File: config.mk
export PLATFORM = ihp-sg13g2
export DESIGN_NAME = uart_tx_queue_flat
export DESIGN_NICKNAME = d
export VERILOG_FILES = /design/src/rtl/uart_tx_queue_if.sv /design/src/rtl/uart_tx_queue.sv /design/src/flat_wrapper.sv
export SDC_FILE = /design/constraint.sdc
export NUM_CORES = 1
export LEC_CHECK = 0
export ABC_AREA = 0
export ABC_CLOCK_PERIOD_IN_PS = 3400
export BUFFER_PORTS_ARGS = -buffer_cell sg13g2_buf_4
export CAP_MARGIN = 20
export CORE_MARGIN = 18
export CORE_UTILIZATION = 46
export CTS_BUF_LIST = sg13g2_buf_8
export CTS_CLUSTER_DIAMETER = 50
export DETAILED_ROUTE_END_ITERATION = 10
export GPL_TIMING_DRIVEN = 1
export PLACE_DENSITY = 0.74
export SLEW_MARGIN = 5
export SYNTH_ARGS = -nofsm -noshare
export SYNTH_HDL_FRONTEND = slang
export SYNTH_SLANG_ARGS = --single-unit
File: constraint.sdc
create_clock -name clk -period 3.4 [get_ports clk]
set_input_delay 1.02 -clock clk [delete_from_list [all_inputs] [get_ports clk]]
set_output_delay 1.02 -clock clk [all_outputs]
set_load 0.02 [all_outputs]
File: src/rtl/uart_tx_queue_if.sv
// Producer-side and transmitter-side signals of the UART transmit queue.
// The master is the environment (producer plus serial transmitter); the slave is the queue.
interface uart_tx_queue_if #(
    parameter int DEPTH = 16
);
    localparam int CNT_W = $clog2(DEPTH) + 1;

    logic             wr_en;
    logic [7:0]       wr_data;
    logic             full;
    logic             empty;
    logic [CNT_W-1:0] count;
    logic             overflow;
    logic             clr_ovf;
    logic             busy;
    logic [7:0]       tx_byte;
    logic             tx_en;
    logic             tx_ready;

    modport master (
        output wr_en, wr_data, clr_ovf, tx_ready,
        input  full, empty, count, overflow, busy, tx_byte, tx_en
    );

    modport slave (
        input  wr_en, wr_data, clr_ovf, tx_ready,
        output full, empty, count, overflow, busy, tx_byte, tx_en
    );
endinterface

File: src/rtl/uart_tx_queue.sv
// Byte FIFO feeding a serial transmitter: the FSM pops one byte per frame and holds
// tx_en until the transmitter signals the stop bit through tx_ready.
module uart_tx_queue #(
    parameter int DEPTH = 16
) (
    input  logic           clk,
    input  logic           rst_n,
    uart_tx_queue_if.slave bus
);
    localparam int DATA_W = 8;
    localparam int PTR_W  = $clog2(DEPTH);
    localparam int CNT_W  = PTR_W + 1;

    typedef enum logic [1:0] {
        IDLE,
        LOAD,
        WAIT_START,
        WAIT_DONE
    } state_t;

    state_t            state_q;
    state_t            state_d;

    logic [DATA_W-1:0] mem [DEPTH];
    logic [PTR_W-1:0]  wr_ptr_q;
    logic [PTR_W-1:0]  rd_ptr_q;
    logic [CNT_W-1:0]  count_q;
    logic              overflow_q;
    logic [DATA_W-1:0] tx_byte_q;
    logic              tx_en_q;
    logic              tx_en_d;

    logic              full;
    logic              empty;
    logic              pop;
    logic              push;
    logic              drop;

    assign full  = (count_q == CNT_W'(DEPTH));
    assign empty = (count_q == '0);

    // A pop frees a slot in the same cycle, so a write into a full FIFO during LOAD still lands.
    assign pop  = (state_q == LOAD);
    assign push = bus.wr_en && (!full || pop);
    assign drop = bus.wr_en && full && !pop;

    // Storage carries no reset; stale entries are never read because count gates the head.
    always_ff @(posedge clk) begin
        if (push) begin
            mem[wr_ptr_q] <= bus.wr_data;
        end
    end

    always_ff @(posedge clk or negedge rst_n) begin
        if (!rst_n) begin
            wr_ptr_q   <= '0;
            rd_ptr_q   <= '0;
            count_q    <= '0;
            overflow_q <= 1'b0;
        end else begin
            if (push) begin
                wr_ptr_q <= wr_ptr_q + 1'b1;
            end
            if (pop) begin
                rd_ptr_q <= rd_ptr_q + 1'b1;
            end
            case ({push, pop})
                2'b10:   count_q <= count_q + 1'b1;
                2'b01:   count_q <= count_q - 1'b1;
                default: count_q <= count_q;
            endcase
            if (drop) begin
                overflow_q <= 1'b1;
            end else if (bus.clr_ovf) begin
                overflow_q <= 1'b0;
            end
        end
    end

    always_ff @(posedge clk or negedge rst_n) begin
        if (!rst_n) begin
            state_q   <= IDLE;
            tx_en_q   <= 1'b0;
            tx_byte_q <= '0;
        end else begin
            state_q <= state_d;
            tx_en_q <= tx_en_d;
            if (pop) begin
                tx_byte_q <= mem[rd_ptr_q];
            end
        end
    end

    // tx_en is cleared on the edge that returns to IDLE, one cycle after tx_ready rises.
    always_comb begin
        state_d = state_q;
        tx_en_d = tx_en_q;
        case (state_q)
            IDLE: begin
                tx_en_d = 1'b0;
                if (!empty) begin
                    state_d = LOAD;
                end
            end
            LOAD: begin
                tx_en_d = 1'b1;
                state_d = WAIT_START;
            end
            WAIT_START: begin
                tx_en_d = 1'b1;
                if (!bus.tx_ready) begin
                    state_d = WAIT_DONE;
                end
            end
            WAIT_DONE: begin
                tx_en_d = 1'b1;
                if (bus.tx_ready) begin
                    tx_en_d = 1'b0;
                    state_d = IDLE;
                end
            end
            default: begin
                tx_en_d = 1'b0;
                state_d = IDLE;
            end
        endcase
    end

    assign bus.full     = full;
    assign bus.empty    = empty;
    assign bus.count    = count_q;
    assign bus.overflow = overflow_q;
    assign bus.busy     = (state_q != IDLE);
    assign bus.tx_byte  = tx_byte_q;
    assign bus.tx_en    = tx_en_q;
endmodule
File: src/flat_wrapper.sv
// flat-port wrapper written by rule: the top's interface ports become plain ports
module uart_tx_queue_flat 
#(
    parameter int DEPTH = 16
)
  (clk, rst_n, bus_wr_en, bus_wr_data, bus_clr_ovf, bus_tx_ready, bus_full, bus_empty, bus_count, bus_overflow, bus_busy, bus_tx_byte, bus_tx_en);
  uart_tx_queue_if #(.DEPTH(DEPTH)) bus_i ();
  input  logic clk;
  input  logic rst_n;
  input wire logic [$bits(bus_i.wr_en)-1:0] bus_wr_en;
  input wire logic [$bits(bus_i.wr_data)-1:0] bus_wr_data;
  input wire logic [$bits(bus_i.clr_ovf)-1:0] bus_clr_ovf;
  input wire logic [$bits(bus_i.tx_ready)-1:0] bus_tx_ready;
  output wire logic [$bits(bus_i.full)-1:0] bus_full;
  output wire logic [$bits(bus_i.empty)-1:0] bus_empty;
  output wire logic [$bits(bus_i.count)-1:0] bus_count;
  output wire logic [$bits(bus_i.overflow)-1:0] bus_overflow;
  output wire logic [$bits(bus_i.busy)-1:0] bus_busy;
  output wire logic [$bits(bus_i.tx_byte)-1:0] bus_tx_byte;
  output wire logic [$bits(bus_i.tx_en)-1:0] bus_tx_en;
  assign bus_i.wr_en = bus_wr_en;
  assign bus_i.wr_data = bus_wr_data;
  assign bus_i.clr_ovf = bus_clr_ovf;
  assign bus_i.tx_ready = bus_tx_ready;
  assign bus_full = bus_i.full;
  assign bus_empty = bus_i.empty;
  assign bus_count = bus_i.count;
  assign bus_overflow = bus_i.overflow;
  assign bus_busy = bus_i.busy;
  assign bus_tx_byte = bus_i.tx_byte;
  assign bus_tx_en = bus_i.tx_en;
  uart_tx_queue #(.DEPTH(DEPTH)) u_core (.clk(clk), .rst_n(rst_n), .bus(bus_i));
endmodule
After elaboration in Yosys (flattened, before gate mapping)
Memory sizes are Yosys's and may differ from the RTL's. A register that Yosys moved wholly into a read port is not among the register bits.
Index checks and enable logic that the tools add are counted.
- flip-flop bits (word level): 17
- RAM bits: 128
- output and inout port bits: 18
- word-level logic and storage cells: 45
- memories kept: 1
- $add $sub $neg: 4
- eq/ne operators: 9
- mux-type cells: 11
- reduce and logical (&&, ||, !) cells: 14
- memory list (memory ; depth ; bits a word ; rd ports ; clocked after memory_dff ; wr ports ; RTL line ; text):
    u_core.mem ; 16 ; 8 ; 1 ; 1 ; 1 ; uart_tx_queue.sv:24 ; logic [DATA_W-1:0] mem [DEPTH];
- operators with widths (cell ; count):
    5-bit case mux with 2 select lines ; 1
    4-bit by 1-bit adder with 4-bit output, second input constant ; 2
    2-bit case mux with 4 select lines ; 1
    2-bit equality test, second input constant ; 3
    2-bit 2-to-1 mux ; 3
    2-bit != test, second input constant ; 3
    2-bit nonzero test ; 3
    5-bit by 1-bit adder with 5-bit output, second input constant ; 1
    5-bit equality test, second input constant ; 1
    5-bit logical NOT ; 1
    1-bit 2-to-1 mux ; 5
    5-bit by 1-bit subtractor with 5-bit output, second input constant ; 1
    2-bit by 1-bit equality test with 1-bit output, second input constant ; 2
    1-bit logical AND ; 3
    1-bit logical NOT ; 3
    1-bit case mux with 3 select lines ; 1
    3-bit AND reduction ; 1
    2-bit logical NOT ; 1
    2-bit OR reduction ; 1
    1-bit logical OR ; 1

Logic depth before layout (Yosys ltp)
Gate-level depths: netlist of the first run.
- depth after elaboration: 6
- depth in mapped cells: 8
- depth with buffers taken out: 5

Worst setup path before layout of the first run
OpenSTA, ideal clock, no wires.
- path type: input-to-reg
- start point: input port bus_wr_en
- end point: memory u_core.mem[10][0]
- setup time: 122 ps
- arrival time: 1643 ps
- setup slack: 1635 ps
- stages on the path: 5
- path through: nor2b_1 nand2_1 nor3_1 buf_2 mux2_1
- longest elaborated chain between the ends: 3
- RTL lines (what ; RTL line ; text):
    start, declared ; flat_wrapper.sv:10 ; input wire logic [$bits(bus_i.wr_en)-1:0] bus_wr_en;
    1-bit logical AND ; uart_tx_queue.sv:44 ; assign push = bus.wr_en && (!full || pop);
    1-bit 2-to-1 mux ; uart_tx_queue.sv:49 ; if (push) begin
    1-bit 2-to-1 mux (implied by the code) ; uart_tx_queue.sv:50 ; mem[wr_ptr_q] <= bus.wr_data;
    end, declared ; uart_tx_queue.sv:24 ;
No other way between the ends.

Worst setup path after layout of the first run
- start point: register u_core.count_q[1], in the netlist u_core.bus.count[1]
- end point: output port bus_empty
- longest elaborated chain between the ends: 1
- RTL lines (what ; RTL line ; text):
    start, declared ; uart_tx_queue.sv:27 ; logic [CNT_W-1:0] count_q;
    start signal, assigned ; uart_tx_queue.sv:68 ; 2'b10: count_q <= count_q + 1'b1;
    start signal, assigned ; uart_tx_queue.sv:69 ; 2'b01: count_q <= count_q - 1'b1;
    start signal, assigned ; uart_tx_queue.sv:70 ; default: count_q <= count_q;
    5-bit logical NOT ; uart_tx_queue.sv:40 ; assign empty = (count_q == '0);
    end, declared ; flat_wrapper.sv:15 ; output wire logic [$bits(bus_i.empty)-1:0] bus_empty;
No other way between the ends.

==> impl_metrics.py, run 1 <==
metrics = {
    "layout": {
        "n_antenna_cell": 0,
        "drive_above_1_share_pct": 11.1,
        "fin_util_pct": 54.8,
        "area_growth_pct": 17.6,
        "nets": 737,
        "fin_area_um2": 15300,
        "final_cells": 729,
    },
    "placed_design": {
        "dp_hpwl_mm": 15.2,
        "placedInstanceArea_um2": 14100,
        "dp_cells": 673,
        "place_congestion": 0.457,
        "port_buffers": 30,
    },
    "clock_network": {
        "ctsHtreeMaxLevel": 5,
        "cts-root-buf": "buf_8",
        "hold_buffers": 0,
        "cts.sinks": 153,
        "cts_resized": 0,
        "clk_path_buf_depth": 3,
        "cts_inserted_buffers": 49,
        "clk_latency_ns": 0.31,
        "cts_setup_buffers": 0,
        "cts_tree": "done",
        "clkTransAtPathRegs_ns": 0.03,
    },
    "detailed_routing": {
        "drtPass1Iterations": 4,
        "via_per_inst": 6.07,
        "drtAntennaViolNets": 0,
        "remaining_drc_errors": 0,
        "routedWlPerCell_um": 29.7,
        "vias": 4426,
        "first_iter_violations": 255,
        "routed_wl_mm": 21.6,
    },
    "global_routing": {
        "grt_pass1_wl_mm": 33.8,
        "antenna_found_initial": 0,
        "grt_overflow": 0,
        "grtUsageTotal_pct": 7.17,
        "grt_max_degree": 17,
        "grt_pass1_vias": 4735,
    },
    "worst_setup_path": {
        "cp-end-kind": "output pin",
        "worstSetupStartpointType": "flop",
        "reg2reg_slack_ns": 1.25,
        "crit_path_top_delay_cell": "nor4_2",
        "slowest_delay_ns": 0.25,
        "arrival_ns": 1.14,
        "cp_max_fo": 7,
        "crit_type": "reg2out",
        "crit_chain": "nor4_2, nor2b_1, buf_4",
        "crit_required_ns": 2.38,
    },
    "timing": {
        "setup_violations": 0,
        "worst_pin_slew_ns": 0.695,
        "relSlewSlack_pct": 72.3,
        "hold_ws_ns": 0.296,
        "finalHoldViolCount": 0,
        "finalSetupTns_ns": 0,
        "fin_crit_sh_pct": 63.4,
        "drv_fanout": 1,
        "min_period_ns": 2.16,
        "skew_ns": 0.00731,
        "rsz0062_at_grt": "false",
        "fmax_ghz": 0.464,
        "slew_viol_final": 0,
    },
    "outcome": {
        "status": "finished, violations left",
        "violations": "max-fanout violations",
    },
    "logic_synthesis": {
        "synth_area_leader_cell": "dfrbpq_1",
        "ys_top_cells_by_area": "dfrbpq_1 58%, mux2_1 20%, mux4_1 7.0%, buf_1 1.7%, o21ai_1 1.7%",
        "ys.flop_type": "dfrbpq_1",
        "synth_common_cells": "153 x dfrbpq_1, 141 x mux2_1, 30 x buf_1, 24 x mux4_1, 24 x o21ai_1",
        "yosysSeqAreaShare_pct": 57.6,
        "syn_avg_cell_area_um2": 24.6,
        "ys_types": 29,
        "yosysMostFrequentCell": "dfrbpq_1",
        "yosys_warnings": 1,
        "syn-cell-area_um2": 13000,
        "synth_seq_cells": 153,
        "syn-instance-count": 529,
        "yosysTopAreaCellShare_pct": 57.6,
    },
    "floorplanning": {
        "die_w_um": 204,
        "num_tap_cells": 0,
        "die_h_um": 204,
        "core_region_area_um2": 27900,
        "start_util_pct": 46.6,
        "die-area_um2": 41700,
        "num_rows": 44,
        "ios": 31,
    },
    "hold_path": {
        "hp-class": "reg2reg",
    },
    "power": {
        "peakVddDrop_uv": 4690,
        "p_leak_nw": 897,
        "pwr_density_cell_nw_per_um2": 488,
    },
    "job": {
        "cap_violations": 0,
    },
}
[final cells by class]
type / instances / area (um2)
clock buffers: 49 / 1160
clock inverters: 7 / 38.1
fillers: 1432 / 12600
inverters: 3 / 16.3
multi-input cells: 316 / 4930
flip-flops and latches: 153 / 7500
tie cells: 128 / 929
repair buffers: 73 / 748
[report_power, final]
group          internal (mW)  switching [mW]
registers               3.61           0.343
clock network           1.06           0.554
logic                   1.14           0.754
[path summary, 6_finish.rpt]
check                                                startpoint                        endpoint  cells after the start
worst max-delay path            u_core.bus.count[1]$_DFFE_PN0P_                       bus_empty                      3
worst min-delay path             u_core.rd_ptr_q[0]$_DFFE_PN0P_  u_core.rd_ptr_q[0]$_DFFE_PN0P_                      1
worst max register to register    u_core.state_q[1]$_DFFE_PN0P_      u_core.mem[3][4]$_DFFE_PP_                      7
worst min register to register   u_core.rd_ptr_q[0]$_DFFE_PN0P_  u_core.rd_ptr_q[0]$_DFFE_PN0P_                      1
max in group asynchronous                                 rst_n  u_core.rd_ptr_q[2]$_DFFE_PN0P_                      3
min in group asynchronous                                 rst_n  u_core.wr_ptr_q[0]$_DFFE_PN0P_                      1
[per-layer routing]
metal | routed length [um] | vias to the layer above | global-route usage, %
Metal1 | - | 2285 | -
Metal2 | 11400 | 2044 | 17.7
Metal3 | 9480 | 97 | 11.5
Metal4 | 710 | 0 | 0.235
Metal5 | 0 | - | 0
[cell families after synthesis]
kind of cell	share of synthesized area, %
XOR/XNOR	1.34
flip-flops	57.6
multiplexers	26.7
AND/OR/NAND/NOR	6.24
other	0.0557
AO/OA/AOI/OAI	3.63
buffers and inverters	4.51
[stage by stage]
step	total power, mW	worst slack (ns)
floorplan	5.38	1.63
global placement	5.79	1.12
detailed placement	5.87	1.09
CTS	7.49	1.22
global route	7.80	1.10
finish	7.47	1.24
[worst max-delay path, delay by kind of cell (launching register included)]
family                 cells  cell delay (ns)
flip-flops                 1             0.24
AND/OR/NAND/NOR            2             0.45
buffers and inverters      1             0.14
[layout by cell type (no fill, tap or decap), drive strengths merged]
master	instances
dfrbpq	153
mux2	141
tiehi	128
buf	122
o21ai	24
mux4	24
nand2b	23
nor2b	19
a21oi	16
nand2	12
xnor2	11
inv	10
nor2	9
a22oi	9
and2	6
nand3	5
nor3	5
and3	3
nand3b	2
nand4	2
nor4	2
or2	1
xor2	1
a21o	1
[flip-flops by register name, indices dropped and copies added (netlist names)]
register	flops
u_core.bus.tx_en	1
u_core.mem	128
u_core.wr_ptr_q	4
u_core.bus.tx_byte	8
u_core.bus.count	5
u_core.state_q	2
u_core.bus.overflow	1
u_core.rd_ptr_q	4
No activity file was read; power rests on OpenSTA's default activity.
==> inputs of run 2 (changes only) <==
Settings changed: ABC_CLOCK_PERIOD_IN_PS 3400 to 1800, PLACE_DENSITY 0.74 to 0.76.
Clock period 3.4 ns to 1.8 ns, I/O delays scaled along.
==> run 2 against run 1 <==
  * The run still ends with max-fanout violations unresolved
  * Sequential power up 90%
  * Critical path depth stayed put
  * Cell area rose by 1.1%
  * Critical endpoint unchanged
  * Final cell count rose by 1.9%
  * Non-clock buffer count rose by 14
  * Routed wire length up 1.1%
  * Power up 90%
  * Critical path type unchanged
==> impl_metrics.py, run 2 (synthesized netlist as in run 1, its figures left out) <==
metrics = {
    "outcome": {
        "status": "finished, violations left",
        "violations": "max-fanout violations",
    },
    "power": {
        "switching_share_pct": 22.2,
        "p_leak_nw": 899,
        "pwr_density_cell_nw_per_um2": 916,
        "p_clk_share_pct": 21.5,
        "p_int_mw": 11.0,
        "p_seq_share_pct": 53.0,
        "peakVddDrop_uv": 12200,
        "combinationalPowerShare_pct": 25.5,
        "switching_power_mw": 3.16,
    },
    "timing": {
        "drv_fanout": 1,
        "slew_viol_final": 0,
        "setup_violations": 0,
        "relSlewSlack_pct": 76.3,
        "finalSetupTns_ns": 0,
        "skew_ns": 0.00908,
        "min_period_ns": 1.66,
        "fin_crit_sh_pct": 92.4,
        "hold_ws_ns": 0.314,
        "fmax_ghz": 0.601,
        "finalHoldViolCount": 0,
        "rsz0062_at_grt": "false",
        "worst_pin_slew_ns": 0.593,
    },
    "detailed_routing": {
        "drtPass1Iterations": 6,
        "remaining_drc_errors": 0,
        "routed_wl_mm": 21.9,
        "via_per_inst": 5.98,
        "drtAntennaViolNets": 0,
        "routedWlPerCell_um": 29.4,
        "vias": 4440,
        "first_iter_violations": 193,
    },
    "floorplanning": {
        "num_tap_cells": 0,
        "core_region_area_um2": 27900,
        "start_util_pct": 46.6,
        "die_w_um": 204,
        "num_rows": 44,
        "ios": 31,
        "die-area_um2": 41700,
        "die_h_um": 204,
    },
    "worst_setup_path": {
        "cp_max_fo": 7,
        "slowest_delay_ns": 0.24,
        "cp-end-kind": "output pin",
        "crit_family": "simple AND/OR/NAND/NOR gates",
        "arrival_ns": 1.12,
        "cp.buffers_inverters": 1,
        "crit_path_top_delay_cell": "dfrbpq_1",
        "crit_required_ns": 1.26,
        "crit_type": "reg2out",
        "crit_chain": "nor4_2, nor2b_1, buf_4",
        "worstSetupStartpointType": "flop",
    },
    "layout": {
        "area_growth_pct": 18.9,
        "nFillCells": 1382,
        "largest_reg_flops": 128,
        "layout_common_cells": "153 x dfrbpq_1, 141 x mux2_1, 128 x tiehi, 51 x buf_8, 42 x buf_1",
        "drive_above_1_share_pct": 12.9,
        "n_antenna_cell": 0,
        "nets": 751,
        "layout_commonest_cell": "dfrbpq_1",
        "largest_register": "u_core.mem",
    },
    "clock_network": {
        "cts_tree": "done",
        "clk_path_buf_depth": 3,
        "cts_inserted_buffers": 49,
        "cts.sinks": 153,
        "clk_latency_ns": 0.30,
        "clkTransAtPathRegs_ns": 0.03,
        "cts_resized": 0,
        "cts-root-buf": "buf_8",
        "hold_buffers": 0,
        "ctsHtreeMaxLevel": 5,
        "cts_setup_buffers": 0,
    },
    "global_routing": {
        "grt_pass1_wl_mm": 34.2,
        "antenna_found_initial": 0,
        "grt_max_degree": 17,
        "grt_pass1_vias": 4817,
        "grtUsageTotal_pct": 7.21,
        "grt_overflow": 0,
    },
    "hold_path": {
        "hp-class": "reg2reg",
    },
    "placed_design": {
        "port_buffers": 30,
        "dp_hpwl_mm": 15.8,
        "place_congestion": 0.466,
    },
    "job": {
        "cap_violations": 0,
    },
}
run 2: cell count changes in the layout (fill, tap and decap cells not counted):
| cell | before | now |
|---|---|---|
| buf_4 | 30 | 32 |
| buf_2 | 0 | 11 |
| buf_1 | 43 | 42 |
| buf_8 | 49 | 51 |
run 2: cell type report:
class | instances | area (um2) | share of cell area [%]
repair buffers | 87 | 916 | 5.92
clock inverters | 7 | 38.1 | 0.246
inverters | 3 | 16.3 | 0.105
tie cells | 128 | 929 | 6.00
flip-flops and latches | 153 | 7500 | 48.4
clock buffers | 49 | 1160 | 7.46
multi-input cells | 316 | 4930 | 31.9
run 2: per-layer routing:
metal | up-vias | GRT usage [%] | wire (um) | share of wire, %
Metal2 | 2033 | 17.6 | 11500 | 52
Metal5 | - | 0 | 10 | 0.046
Metal3 | 93 | 11.8 | 9910 | 45
Metal4 | 2 | 0.0855 | 483 | 2.2
Metal1 | 2312 | - | - | -
run 2: stage by stage:
step | instances | area (um2) | power, mW | util, % | setup WS [ns]
after floorplan | 656 | 13900 | 10.2 | - | 0.515
after global placement | 687 | 14300 | 11.0 | 51.1 | 0.197
after detailed placement | 687 | 14300 | 11.2 | 51.1 | 0.159
after CTS | 743 | 15500 | 14.2 | 55.4 | 0.106
after global routing | 743 | 15500 | 14.8 | 55.4 | 0.0200
final | 743 | 15500 | 14.2 | 55.4 | 0.137
run 2: final timing paths:
kind	from	endpoint	slack, ns	depth (start not counted)
max reg2reg	u_core.bus.count[1]$_DFFE_PN0P_	u_core.mem[5][4]$_DFFE_PP_	0.15	6
max	u_core.bus.count[1]$_DFFE_PN0P_	bus_empty	0.14	3
min	u_core.mem[1][3]$_DFFE_PP_	u_core.mem[1][3]$_DFFE_PP_	0.31	1
max in group asynchronous	rst_n	u_core.bus.tx_byte[1]$_DFFE_PN0P_	1.04	2
min in group asynchronous	rst_n	u_core.bus.count[1]$_DFFE_PN0P_	0.43	1
min reg2reg	u_core.mem[1][3]$_DFFE_PP_	u_core.mem[1][3]$_DFFE_PP_	0.31	1
run 2: power groups by stage:
stage	Clock [mW]	Sequential [mW]	Combinational, mW
2_1_floorplan	0	7.29	2.88
3_3_place_gp	0	7.48	3.52
3_5_place_dp	0	7.56	3.61
4_1_cts	3.07	7.53	3.64
5_1_grt	3.22	7.66	3.90
6_report	3.06	7.51	3.62
run 2: worst register-to-register path, stage by stage, from the launching register on:
cell and delay [ns]:
dfrbpq_1 0.24, nor4_2 0.24, nand3_1 0.29, nand3b_1 0.18, nand2b_1 0.22, buf_2 0.18, mux2_1 0.18
